## src/rtl/sqrt_pkg.sv

```systemverilog
// Shared types and sizing helpers for the iterative non-restoring square root.
package sqrt_pkg;

    typedef enum logic [1:0] {
        IDLE = 2'd0,
        CALC = 2'd1,
        FIX  = 2'd2,
        DONE = 2'd3
    } sqrt_state_e;

    function automatic int unsigned calc_rw(input int unsigned data_w);
        return data_w / 32'd2;
    endfunction

    function automatic int unsigned calc_iters(input int unsigned data_w, input int unsigned bpc);
        if (bpc == 32'd0) begin
            return 32'd0;
        end else begin
            return (data_w / 32'd2) / bpc;
        end
    endfunction

endpackage

```

## src/rtl/sqrt_nr_step.sv

```systemverilog
// One non-restoring square-root iteration: consumes one radicand bit pair and
// produces one root bit. Purely combinational.
module sqrt_nr_step #(
    parameter int RW = 16
) (
    input  logic [RW+1:0] p_in,
    input  logic [RW-1:0] q_in,
    input  logic [1:0]    pair,
    output logic [RW+1:0] p_out,
    output logic [RW-1:0] q_out
);

    logic [RW+1:0] shifted_s;

    // The add/subtract choice follows the sign of the incoming remainder; the
    // shifted value may wrap, but modular arithmetic still lands on the right P.
    always_comb begin
        shifted_s = (p_in << 2) | {{RW{1'b0}}, pair};
        if (!p_in[RW+1]) begin
            p_out = shifted_s - {q_in, 2'b01};
        end else begin
            p_out = shifted_s + {q_in, 2'b11};
        end
        q_out = {q_in[RW-2:0], ~p_out[RW+1]};
    end

endmodule

```

## src/rtl/sqrt_nr_iter.sv

```systemverilog
// Multi-cycle integer square root with valid/ready on both sides; resolves
// BITS_PER_CYCLE root bits per clock and returns floor(sqrt(D)) and D - root^2.
module sqrt_nr_iter
    import sqrt_pkg::*;
#(
    parameter int DATA_W         = 32,
    parameter int BITS_PER_CYCLE = 1
) (
    input  logic                     clk,
    input  logic                     rst_n,
    input  logic                     in_valid,
    output logic                     in_ready,
    input  logic [DATA_W-1:0]        in_data,
    output logic                     out_valid,
    input  logic                     out_ready,
    output logic [calc_rw(DATA_W)-1:0] out_root,
    output logic [calc_rw(DATA_W):0]   out_rem,
    output logic                     busy
);

    localparam int RW    = calc_rw(DATA_W);
    localparam int ITERS = calc_iters(DATA_W, BITS_PER_CYCLE);
    localparam int CNT_W = $clog2(ITERS + 1);

    if ((DATA_W % 2) != 0 || DATA_W < 4 || BITS_PER_CYCLE < 1 ||
        ((DATA_W / 2) % BITS_PER_CYCLE) != 0) begin : g_param_err
        $error("sqrt_nr_iter: illegal DATA_W / BITS_PER_CYCLE combination");
    end

    sqrt_state_e       state_r;
    logic [DATA_W-1:0] d_r;
    logic [RW+1:0]     p_r;
    logic [RW-1:0]     q_r;
    logic [CNT_W-1:0]  cnt_r;
    logic [RW:0]       rem_fix_s;
    logic              accept_s;

    logic [RW+1:0] p_chain_s [0:BITS_PER_CYCLE];
    logic [RW-1:0] q_chain_s [0:BITS_PER_CYCLE];

    assign p_chain_s[0] = p_r;
    assign q_chain_s[0] = q_r;

    for (genvar g = 0; g < BITS_PER_CYCLE; g++) begin : g_step
        sqrt_nr_step #(.RW(RW)) u_step (
            .p_in  (p_chain_s[g]),
            .q_in  (q_chain_s[g]),
            .pair  (d_r[DATA_W-1-2*g -: 2]),
            .p_out (p_chain_s[g+1]),
            .q_out (q_chain_s[g+1])
        );
    end

    assign in_ready = (state_r == IDLE) || ((state_r == DONE) && out_ready);
    assign busy     = (state_r == CALC) || (state_r == FIX);
    assign accept_s = in_valid && in_ready;

    // Final correction: a negative remainder means the last trial overshot by 2Q+1.
    always_comb begin
        if (p_r[RW+1]) begin
            rem_fix_s = p_r[RW:0] + {q_r, 1'b1};
        end else begin
            rem_fix_s = p_r[RW:0];
        end
    end

    // Control FSM, datapath registers and registered result outputs.
    always_ff @(posedge clk or negedge rst_n) begin
        if (!rst_n) begin
            state_r   <= IDLE;
            d_r       <= '0;
            p_r       <= '0;
            q_r       <= '0;
            cnt_r     <= '0;
            out_valid <= 1'b0;
            out_root  <= '0;
            out_rem   <= '0;
        end else begin
            case (state_r)
                IDLE: begin
                    if (accept_s) begin
                        d_r     <= in_data;
                        p_r     <= '0;
                        q_r     <= '0;
                        cnt_r   <= '0;
                        state_r <= CALC;
                    end else begin
                        state_r <= IDLE;
                    end
                end
                CALC: begin
                    p_r <= p_chain_s[BITS_PER_CYCLE];
                    q_r <= q_chain_s[BITS_PER_CYCLE];
                    d_r <= d_r << (2 * BITS_PER_CYCLE);
                    if (cnt_r == CNT_W'(ITERS - 1)) begin
                        cnt_r   <= '0;
                        state_r <= FIX;
                    end else begin
                        cnt_r   <= cnt_r + {{(CNT_W-1){1'b0}}, 1'b1};
                    end
                end
                FIX: begin
                    out_root  <= q_r;
                    out_rem   <= rem_fix_s;
                    out_valid <= 1'b1;
                    state_r   <= DONE;
                end
                DONE: begin
                    if (out_ready) begin
                        out_valid <= 1'b0;
                        // in_ready mirrors out_ready here, so a waiting operand starts at once.
                        if (in_valid) begin
                            d_r     <= in_data;
                            p_r     <= '0;
                            q_r     <= '0;
                            cnt_r   <= '0;
                            state_r <= CALC;
                        end else begin
                            state_r <= IDLE;
                        end
                    end else begin
                        state_r <= DONE;
                    end
                end
                default: begin
                    state_r   <= IDLE;
                    out_valid <= 1'b0;
                end
            endcase
        end
    end

endmodule

```

## config.mk

```make
export PLATFORM = ihp-sg13g2
export DESIGN_NAME = sqrt_nr_iter
export DESIGN_NICKNAME = d
export VERILOG_FILES = /design/src/rtl/sqrt_pkg.sv /design/src/rtl/sqrt_nr_step.sv /design/src/rtl/sqrt_nr_iter.sv
export SDC_FILE = /design/constraint.sdc
export NUM_CORES = 1
export LEC_CHECK = 0
export ABC_AREA = 1
export BUFFER_PORTS_ARGS = -buffer_cell sg13g2_buf_2
export CAP_MARGIN = 0
export CELL_PAD_IN_SITES_DETAIL_PLACEMENT = 0
export CELL_PAD_IN_SITES_GLOBAL_PLACEMENT = 1
export CORE_MARGIN = 24
export CORE_UTILIZATION = 45
export CTS_CLUSTER_DIAMETER = 120
export DETAILED_ROUTE_END_ITERATION = 16
export PLACE_DENSITY = 0.91
export SLEW_MARGIN = 20
export SYNTH_ARGS = -nofsm -noshare
export SYNTH_HDL_FRONTEND = slang
export SYNTH_HIERARCHICAL = 1
export SYNTH_SLANG_ARGS = --single-unit
```

## constraint.sdc

```tcl
create_clock -name clk -period 2.8 [get_ports clk]
set_input_delay 0.84 -clock clk [delete_from_list [all_inputs] [get_ports clk]]
set_output_delay 0.84 -clock clk [all_outputs]
set_load 0.01 [all_outputs]
```

### After elaboration in Yosys (flattened, before gate mapping)

Index checks and enable logic that the tools add are counted.

* bits in registers: 107
* latch bits: 0
* RAM bits: 0
* ROM bits: 0
* output and inout bits: 36
* logic and storage cells: 57
* memories: 0

* add/sub/neg operators: 4
* $mul: 0
* divide/modulo/power cells: 0
* $lt $le $gt $ge: 0
* equal/unequal tests: 8
* shift-type cells: 0
* muxes and demuxes: 26
* bitwise operators: 2
* reduce and logical (&&, ||, !) cells: 9

Operators by type and width (number)
* two-way mux 32 bit: 3
* one-hot mux 32 bit (3 select lines): 1
* two-way mux 18 bit: 4
* one-hot mux 18 bit (3 select lines): 1
* two-way mux 16 bit: 3
* one-hot mux 16 bit (3 select lines): 1
* two-way mux 5 bit: 4
* adder 18 bit: 1
* bitwise OR 18 x 2 -> 18 bit: 1
* subtractor 18 bit: 1
* adder 17 bit: 1
* two-way mux 17 bit: 1
* one-hot mux 5 bit (3 select lines): 1
* one-hot mux 2 bit (4 select lines): 1
* != test 2 bit (second input constant): 3
* adder 5 x 1 -> 5 bit (second input constant): 1
* == test 5 x 4 -> 1 bit (second input constant): 1
* == test 2 bit (second input constant): 2
* two-way mux 2 bit: 2
* AND reduction 4 bit: 1
* two-way mux 1 bit: 3
* nonzero test 3 bit: 1
* == test 2 x 1 -> 1 bit (second input constant): 1
* logical AND 1 bit: 2
* 7 further kinds: 8

### Logic depth before layout (Yosys ltp)

Gate-level depths: netlist (run 1).

* depth after elaboration: 6
* gate-level depth with buffers: 25

### By module

The synthesis (run 1) kept the hierarchy.

By module, submodules not included
* sqrt_nr_iter: instances 1, cells each 629, area an instance 9512.8 um2, seq. area each 5241.8 um2
* sqrt_nr_step: instances 1, cells each 187, area an instance 1620.3 um2, seq. area each 0.0 um2

### Worst setup path before layout (run 1)

No wires, ideal clock.

* path type: input -> output
* start point: in out_ready
* end point: out in_ready
* arrival: 1035 ps
* required time: 1960 ps
* path slack: 925 ps
* stages: 2
* buffers on the path: 0
* cell sequence: a21oi_1 -> nor2_1

* longest elaborated chain between the ends: 2

RTL lines
* from (decl): RTL line sqrt_nr_iter.sv:15 `input logic out_ready,`
* logical AND 1 bit: RTL line sqrt_nr_iter.sv:54 `assign in_ready = (state_r == IDLE) || ((state_r == DONE) && out_ready);`
* logical OR 1 bit: RTL line sqrt_nr_iter.sv:54
* to (decl): RTL line sqrt_nr_iter.sv:12 `output logic in_ready,`

No other way between the ends.

### Final worst setup path (run 1)

* start point: reg q_r[0]
* end point: reg out_rem[16]

* longest elaborated chain between the ends: 2

RTL lines
* from (decl): RTL line sqrt_nr_iter.sv:33 `logic [RW-1:0] q_r;`
* from (signal assigned): RTL line sqrt_nr_iter.sv:93 `q_r <= q_chain_s[BITS_PER_CYCLE];`
* adder 17 bit: RTL line sqrt_nr_iter.sv:61 `rem_fix_s = p_r[RW:0] + {q_r, 1'b1};`
* two-way mux 17 bit: RTL line sqrt_nr_iter.sv:60 `if (p_r[RW+1]) begin`
* to (signal assigned): RTL line sqrt_nr_iter.sv:104 `out_rem <= rem_fix_s;`
* to (decl): RTL line sqrt_nr_iter.sv:17 `output logic [calc_rw(DATA_W):0] out_rem,`

No other way between the ends.
A chain may end at the register's enable or synchronous reset.

==> results of run 1 <==
registers in the layout, summed over array words and instances, names as in the netlist:
| name | flops |
|---|---|
| out_valid | 1 |
| out_root | 16 |
| q_r | 16 |
| p_r | 18 |
| d_r | 32 |
| out_rem | 17 |
| state_r | 2 |
| cnt_r | 5 |
power groups by stage:
stage	clock (mW)	sequential, mW	combinational (mW)
after floorplan	0	3.32	2.20
after global placement	0	3.36	2.85
after detailed placement	0	3.36	2.90
after CTS	1.32	3.35	2.91
after global routing	1.38	3.41	3.31
final	1.30	3.34	2.89
stage by stage:
stage                     cells  instance area [um^2]   util
after floorplan             816                 11100      -
after global placement      902                 11800  0.498
after detailed placement    902                 11800  0.498
after CTS                   924                 12600  0.531
after global routing        924                 12600  0.531
final                       924                 12600  0.531
synth_stat cells (all sizes together):
library cell	n
inv	103
nand4	1
nand3	22
and2	2
nand2b	33
o21ai	129
a21o	1
buf	49
and3	1
xnor2	28
dfrbpq	107
nor2b	23
xor2	12
nor2	70
a21oi	52
a22oi	3
nand2	180
kinds of logic (layout without fill, tap and decap cells):
group / Yosys count / count (layout) / synth area share
AND/OR/NAND/NOR: 332 / 332 / 0.236
flip-flops: 107 / 107 / 0.471
XOR/XNOR: 40 / 40 / 0.0522
AO/OA/AOI/OAI: 185 / 185 / 0.152
buffers and inverters: 152 / 260 / 0.0891
area by class of cell:
cell class,count,area share
flip-flops and latches,107,0.416
multi-input cells,557,0.389
repair buffers,135,0.0882
clock buffers,17,0.0595
inverters,103,0.0450
clock inverters,5,0.00216
path summary, 6_finish.rpt:
path                       cells after the start                 start  slack (ps)                 endpoint
hold / removal                                 1  cnt_r[4]$_DFFE_PN0P_         280     cnt_r[4]$_DFFE_PN0P_
min in group asynchronous                      1                 rst_n         780       d_r[9]$_DFFE_PN0P_
setup reg to reg                              24    q_r[0]$_DFFE_PN0P_         710  out_rem[16]$_DFFE_PN0P_
max in group asynchronous                      4                 rst_n        1310       p_r[2]$_DFFE_PN0P_
setup / recovery                              24    q_r[0]$_DFFE_PN0P_         710  out_rem[16]$_DFFE_PN0P_
hold reg to reg                                1  cnt_r[4]$_DFFE_PN0P_         280     cnt_r[4]$_DFFE_PN0P_
metal layers:
layer | up-vias | share of wire | GRT usage
Metal5 | - | 0 | 0
Metal2 | 2242 | 0.51 | 0.148
Metal1 | 2863 | - | -
Metal4 | 0 | 0.021 | 0
Metal3 | 73 | 0.47 | 0.111
critical path, stage by stage, from the launching register on:
cell and delay [ps]:
dfrbpq_1 280, nor2_2 80, o21ai_1 180, nand2_2 80
nand2_2 50, nand2_2 50, nand3_1 60, nand3_1 100
nand2_1 70, nand2_1 70, nand2_1 50, nand3_1 100
nand2_1 80, nand2_1 50, nand2_1 70, nand2_1 70
nand2_1 70, nand2_1 70, nand2_1 60, nand2_1 50
nand2_1 50, nand3_1 70, nand2_1 50, nand3_1 70
nand2_1 40
==> impl_metrics.toml, run 1 <==
[run_status]
outcome = "finished, violations left"
violations = "max-fanout violations"

[layout]
final_common_cell = "nand2_1"
layout.nets = 957
drive_gt1_frac = 0.116
mostFrequentLayoutCells = "nand2_1 (168), o21ai_1 (129), inv_1 (107), dfrbpq_1 (107), buf_2 (72)"
multiInputGateArea_um2 = 4900
diodes = 0
syn_to_final_growth_pct = 13.1
seqCellArea_um2 = 5240
nFillCells = 1375

[clock_tree]
cts_setup_buffers = 0
cts_resized = 0
cts_tree = "done"
path_clk_slew_ps = 30
numCtsBuffers = 17
clock_sinks = 107
cts_buffer_depth = 2
cts_max_level = 4
clk_latency_ps = 310
holdBufCountCts = 0
root_buffer = "buf_8"

[yosys]
syn_area_per_cell_um2 = 13.6
yosysTopAreaCellShare = 0.471
ys_warn_count = 4
synthTopCellsByArea = "dfrbpq_1 (47%), nand2_1 (11%), o21ai_1 (11%)"
syn_area_um2 = 11100
synth_cell_types = 23
synth_top_area_cell = "dfrbpq_1"
synth_nets = 852
synth-seq-area-share = 0.471
ys_ff_latch = 107
synth_cells = 816

[drt]
drt-metal2-wl_mm = 9.94
routed_wl_mm = 19.6
drc = 0
wl_metal3_mm = 9.24
ant_nets = 0
wl_metal4_um = 415
dr.pass1.iters = 4
avgViaCountPerCell = 5.60
drt_iter0_drc = 176
wl_per_cell_um = 21.2
vias = 5178

[sta]
finalHoldViolCount = 0
fin_skew_ps = 17.8
worstMarginPinSlew_ps = 258
worst_slack_ps = 712
tns_ps = 0
clock.fmax_mhz = 479
max_slew_margin = 0.897
fanout_violations = 1
finalSetupViolations = 0
timing.final.crit_share = 0.746
hold_ws_ps = 281
grt_setup_unrepaired = "false"
min_period_ps = 2090
finalMaxSlewViolations = 0

[setup_path]
worst_ep_arrival_time_ps = 2270
crit_fanout = 6
worst-setup-path-type = "reg2reg"
critical_path_required_ps = 2980
cp-end-kind = "register"
cp-start-kind = "register"

[floorplanning]
initial_utilization = 0.469
core_um2 = 23700
num_tap_cells = 0
io_pins = 72
die_area_um2 = 42100
die_h_um = 205
fp-row-count = 40
dieWidth_um = 205

[placed_design]
routabilityCongestion = 0.506
dp_hpwl_mm = 15.5
pre_cts_slack_ps = 593
io_buffer_count = 71

[pwr]
power_frac_comb = 0.384
finalPower_mw = 7.53
power.density_nw_per_um2 = 598
p_clk_frac = 0.172
pwr-share-seq = 0.444
power.leakage_nw = 764
p_sw_mw = 2.43
ir_drop_v = 0.0101
switching_share = 0.322
internal_power_mw = 5.10

[global_route]
antenna_found_initial = 0
grt_max_degree = 17
globalRouteOverflowTotal = 0
gr-usage-all-layers = 0.0638
grt_pass1_vias = 5201
grt_pass1_wl_mm = 31.3

[run]
cap_violations = 0

[worst_hold_path]
hp-class = "reg2reg"
No activity file was read; power rests on OpenSTA's default activity.
==> run 2, diff against run 1 <==
CORE_UTILIZATION = 41   (was 45)
PLACE_DENSITY = 0.87   (was 0.91)
clock period = 1.87 ns   (was 2.8 ns; I/O delays follow)
==> run 2 against run 1 <==
  * The run ends with max-fanout violations, negative setup slack unresolved
  * Via count is 2.1% higher
  * Register-to-register slack worse by 780 ps
  * Die area is 7.4% higher
  * Design area is 2.9% higher
  * Hold slack better by 1.3 ps
  * Global-route usage is 0.31 points lower
  * Largest cell class unchanged
  * Highest routed layer unchanged
==> impl_metrics.toml, run 2 (same netlist as run 1, synthesis figures left out) <==
[sta]
fanout_violations = 1
tns_ps = -127
fin_skew_ps = 17.3
grt_setup_unrepaired = "true"
finalSetupViolations = 3
worst_slack_ps = -71.3
min_period_ps = 1940
clock.fmax_mhz = 515
timing.final.crit_share = 1.04
finalHoldViolCount = 0
worstMarginPinSlew_ps = 232
finalMaxSlewViolations = 0
max_slew_margin = 0.907

[global_route]
grt_max_degree = 17
gr-usage-all-layers = 0.0607
grt_pass1_wl_mm = 32.2
grt_pass1_vias = 5347
grt_use_metal2 = 0.140
grt_most_used_layer = "Metal2"
metal3_usage = 0.106
antenna_found_initial = 0
metal4_usage = 0.0000969
globalRouteOverflowTotal = 0

[clock_tree]
cts_tree = "done"
cts_buffer_depth = 2
cts_max_level = 4
clk_latency_ps = 310
clock_sinks = 107
path_clk_slew_ps = 30
root_buffer = "buf_8"
numCtsBuffers = 17

[floorplanning]
dieWidth_um = 213
fp-row-count = 42
initial_utilization = 0.426
die_area_um2 = 45300
die_h_um = 213
num_tap_cells = 0
io_pins = 72
core_um2 = 26100

[layout]
final_common_cell = "nand2_1"
top_regs = "d_r: 32 flops, p_r: 18 flops, out_rem: 17 flops"
largest_reg_flops = 32
drive_gt1_frac = 0.145
multiInputGateArea_um2 = 4980
layout.nets = 992
syn_to_final_growth_pct = 16.4
diodes = 0
top_register = "d_r"
nFillCells = 1580
seqCellArea_um2 = 5250
mostFrequentLayoutCells = "nand2_1 (151), o21ai_1 (129), inv_1 (107)"
utilization = 0.496

[drt]
drc = 0
ant_nets = 0
wl_per_cell_um = 21.4
dr.pass1.iters = 4
avgViaCountPerCell = 5.51
routed_wl_mm = 20.5
drt_iter0_drc = 207
vias = 5286

[pwr]
power.density_nw_per_um2 = 894
ir_drop_v = 0.0285
power.leakage_nw = 888

[setup_path]
reg2reg_depth = 21
crit_fanout = 6
cp-start-kind = "register"
worst_ep_arrival_time_ps = 2120
cp-end-kind = "register"
critical_path_required_ps = 2050
worst-setup-path-type = "reg2reg"

[worst_hold_path]
hp-class = "reg2reg"
whs_path_depth = 2

[run]
cap_violations = 0

[run_status]
violations = "max-fanout violations, negative setup slack"
outcome = "finished, violations left"

[placed_design]
routabilityCongestion = 0.524
pre_cts_slack_ps = -28.2
dp_hpwl_mm = 16.2
io_buffer_count = 71
==> run 2: cell types whose count changed in the layout (fill, tap and decap cells not counted) <==
cell and delta:
a21oi_1 -2, a21oi_2 +2, buf_1 +28, buf_2 +4, buf_4 +3, dfrbpq_1 -5, dfrbpq_2 +5, nand2_1 -17
nand2_2 +17, nor2b_1 -1, nor2b_2 +1
==> run 2: worst max-delay path, cell delays in order (launching register included) <==
cell      delay (ps)
dfrbpq_2         210
nor2_2            50
o21ai_1          140
nand2_2           70
nand2_2           50
nand2_2           60
nand3_1           60
nand3_1           90
nand3_1           70
nand3_1          140
nand2b_2          60
nand3_1          110
nand2b_2          60
nand3_1          110
nand2b_2          60
nand3_1          130
nand2_2           60
nand2_2           60
nand2_2           40
nand2_2           40
o21ai_1          100
nand2_1           60
==> run 2: routing by layer <==
| layer | share of wire | wire, um | up-vias |
|---|---|---|---|
| Metal1 | - | - | 2932 |
| Metal2 | 0.51 | 10400 | 2307 |
| Metal3 | 0.47 | 9680 | 47 |
| Metal4 | 0.018 | 376 | 0 |
| Metal5 | 0 | 0 | - |
==> run 2: power by group <==
part | switching [mW] | internal [mW]
Clock | 0.658 | 1.29
Sequential | 0.401 | 4.58
Combinational | 2.71 | 1.95
==> run 2: worst paths after layout <==
kind,from,slack (ps),to
setup / recovery,q_r[0]$_DFFE_PN0P_,-70,out_rem[15]$_DFFE_PN0P_
hold / removal,d_r[29]$_DFFE_PN0P_,280,d_r[29]$_DFFE_PN0P_
setup reg to reg,q_r[0]$_DFFE_PN0P_,-70,out_rem[15]$_DFFE_PN0P_
hold reg to reg,d_r[29]$_DFFE_PN0P_,280,d_r[29]$_DFFE_PN0P_
max in group asynchronous,rst_n,910,p_r[4]$_DFFE_PN0P_
min in group asynchronous,rst_n,630,d_r[2]$_DFFE_PN0P_
==> run 2: through the flow <==
step / instances / cell area, um^2 / hold slack (ps) / total power, mW
3_5_place_dp: 929 / 12000 / 279 / 9.57
2_1_floorplan: 816 / 11100 / 258 / 8.26
5_1_grt: 959 / 13000 / 294 / 12.4
4_1_cts: 952 / 12800 / 288 / 11.6
6_report: 959 / 13000 / 282 / 11.6
3_3_place_gp: 929 / 12000 / 268 / 9.49
==> run 2: what timing repair did <==
| item | in CTS | in global routing |
|---|---|---|
| setup buffers | 1 | 7 |
| pin swaps | 2 | 7 |
| hold buffers | 0 | 0 |
| endpoints found under the setup margin | 4 | 9 |
| gates resized for setup | 8 | 19 |
==> run 2: area by class of cell <==
class	instances	area share
sequential	107	0.405
clock inverter	5	0.00210
multi-input combinational	557	0.384
clock buffer	17	0.0578
inverter	103	0.0437
timing repair buffer	170	0.108
==> run 3, diff against run 2 <==
RECOVER_POWER = 50   (was default)
==> run 3 against run 2 <==
  * The run still ends with max-fanout violations, negative setup slack unresolved
  * Via count is essentially flat
  * Hold slack is the same
  * Clock power is essentially flat
  * Utilization is essentially flat
  * Routed wire length is essentially flat
  * Global-route usage is the same
  * Non-clock buffer count is the same
  * Sequential share of layout area is essentially flat
  * Register-to-register slack is essentially flat
  * Combinational power is essentially flat
  * Sequential power is essentially flat
  * Largest cell class unchanged
==> impl_metrics.toml, run 3 (same netlist as run 1, synthesis figures left out) <==
[sta]
grt_setup_unrepaired = "true"
finalMaxSlewViolations = 0
worst_slack_ps = -71.4
tns_ps = -127
timing.final.crit_share = 1.04
max_slew_margin = 0.907
worstMarginPinSlew_ps = 233
finalHoldViolCount = 0
min_period_ps = 1940
fin_skew_ps = 17.3
clock.fmax_mhz = 515
fanout_violations = 1
hold_ws_ps = 282
finalSetupViolations = 3

[worst_hold_path]
hp-start = "d_r[29]$_DFFE_PN0P_"
hp-class = "reg2reg"

[layout]
drive_gt1_frac = 0.141
stdcell_count = 959
syn_to_final_growth_pct = 16.3
final_common_cell = "nand2_1"
top_register = "d_r"
mostFrequentLayoutCells = "nand2_1 (151), o21ai_1 (129), inv_1 (107)"
largest_reg_flops = 32
layout.nets = 992
diodes = 0
top_regs = "d_r: 32 flops, p_r: 18 flops, out_rem: 17 flops"

[drt]
drt-metal2-wl_mm = 10.4
dr.pass1.iters = 4
wl_metal3_mm = 9.67
wl_per_cell_um = 21.4
avgViaCountPerCell = 5.51
top_layer_used = "Metal4"
drc = 0
wl_metal4_um = 373
ant_nets = 0
routed_wl_mm = 20.5
drt_iter0_drc = 204
vias = 5284

[setup_path]
r2r-end = "out_rem[15]$_DFFE_PN0P_"
reg2reg_depth = 21
worst-setup-path-type = "reg2reg"
cp-start-kind = "register"
r2r_start = "q_r[0]$_DFFE_PN0P_"
cp-end-kind = "register"
worst_ep_arrival_time_ps = 2120
startpoint = "q_r[0]$_DFFE_PN0P_"
crit_fanout = 6
critical_path_required_ps = 2050
crit_end = "out_rem[15]$_DFFE_PN0P_"
reg2reg_slack_ps = -70

[pwr]
internal_power_mw = 7.82
pwr-share-seq = 0.430
power.leakage_nw = 888
ir_drop_v = 0.0285
p_sw_mw = 3.77
finalPower_mw = 11.6
power_frac_comb = 0.402
power.density_nw_per_um2 = 895
p_clk_frac = 0.168
switching_share = 0.325

[floorplanning]
io_pins = 72
num_tap_cells = 0
die_area_um2 = 45300
die_h_um = 213
dieWidth_um = 213
fp-row-count = 42
initial_utilization = 0.426
core_um2 = 26100

[global_route]
antenna_found_initial = 0
globalRouteOverflowTotal = 0
grt_pass1_wl_mm = 32.2
gr-usage-all-layers = 0.0607
grt_pass1_vias = 5347
grt_max_degree = 17

[placed_design]
placed_cells = 929
dp_hpwl_mm = 16.2
routabilityCongestion = 0.524
io_buffer_count = 71

[clock_tree]
clk_latency_ps = 310
path_clk_slew_ps = 30
root_buffer = "buf_8"
cts_tree = "done"
cts_max_level = 4
clock_sinks = 107
cts_buffer_depth = 2
holdBufCountCts = 0
numCtsBuffers = 17

[run_status]
outcome = "finished, violations left"
violations = "max-fanout violations, negative setup slack"

[run]
cap_violations = 0
-- run 3: cell types whose count changed in the layout (fill, tap and decap cells not counted) --
cell   before  now
buf_1      91   95
buf_2      76   73
buf_4       3    2
-- run 3: power groups by stage --
stage	Combinational, mW	Clock, mW	Sequential, mW
finish	4.66	1.95	4.99
global route	5.27	2.07	5.07
CTS	4.60	1.98	4.99
detailed placement	4.56	0	5.01
global placement	4.49	0	4.99
floorplan	3.29	0	4.97
-- run 3: through the flow --
stage,worst slack (ps),area [um^2],utilization
final,-71.4,12900,0.495
after global placement,-31.1,12000,0.460
after CTS,-26.4,12800,0.492
after detailed placement,-28.2,12000,0.460
after global routing,-213,12900,0.495
after floorplan,77.6,11100,-
-- run 3: worst min-delay path by stage --
stage | end | cells past startpoint
6_report | d_r[29]$_DFFE_PN0P_ | 2
5_1_grt | cnt_r[4]$_DFFE_PN0P_ | 1
4_1_cts | d_r[29]$_DFFE_PN0P_ | 2
3_5_place_dp | d_r[29]$_DFFE_PN0P_ | 2
3_3_place_gp | cnt_r[4]$_DFFE_PN0P_ | 1
2_1_floorplan | cnt_r[4]$_DFFE_PN0P_ | 1
-- run 3: worst max-delay path, stage by stage, from the launching register on --
cell      delay (ps)
dfrbpq_2         210
nor2_2            50
o21ai_1          140
nand2_2           70
nand2_2           50
nand2_2           60
nand3_1           60
nand3_1           90
nand3_1           70
nand3_1          140
nand2b_2          60
nand3_1          110
nand2b_2          60
nand3_1          110
nand2b_2          60
nand3_1          130
nand2_2           60
nand2_2           60
nand2_2           40
nand2_2           40
o21ai_1          100
nand2_1           60
-- run 3: cell type report --
cell class                 count  area, um^2
multi-input combinational    557        4980
clock buffer                  17         749
sequential                   107        5250
fill                        1582       13200
timing repair buffer         170        1380
clock inverter                 5        27.2
inverter                     103         566
-- run 3: timing repair --
action | in CTS | in global routing
gates resized for setup | 8 | 19
setup buffers | 1 | 7
pin swaps | 2 | 7
setup endpoints to repair | 4 | 9
-- run 3: per-layer routing --
metal   track usage  vias up
Metal1            -     2932
Metal2        0.140     2307
Metal3        0.106       45
Metal4    0.0000969        0
Metal5            0        -
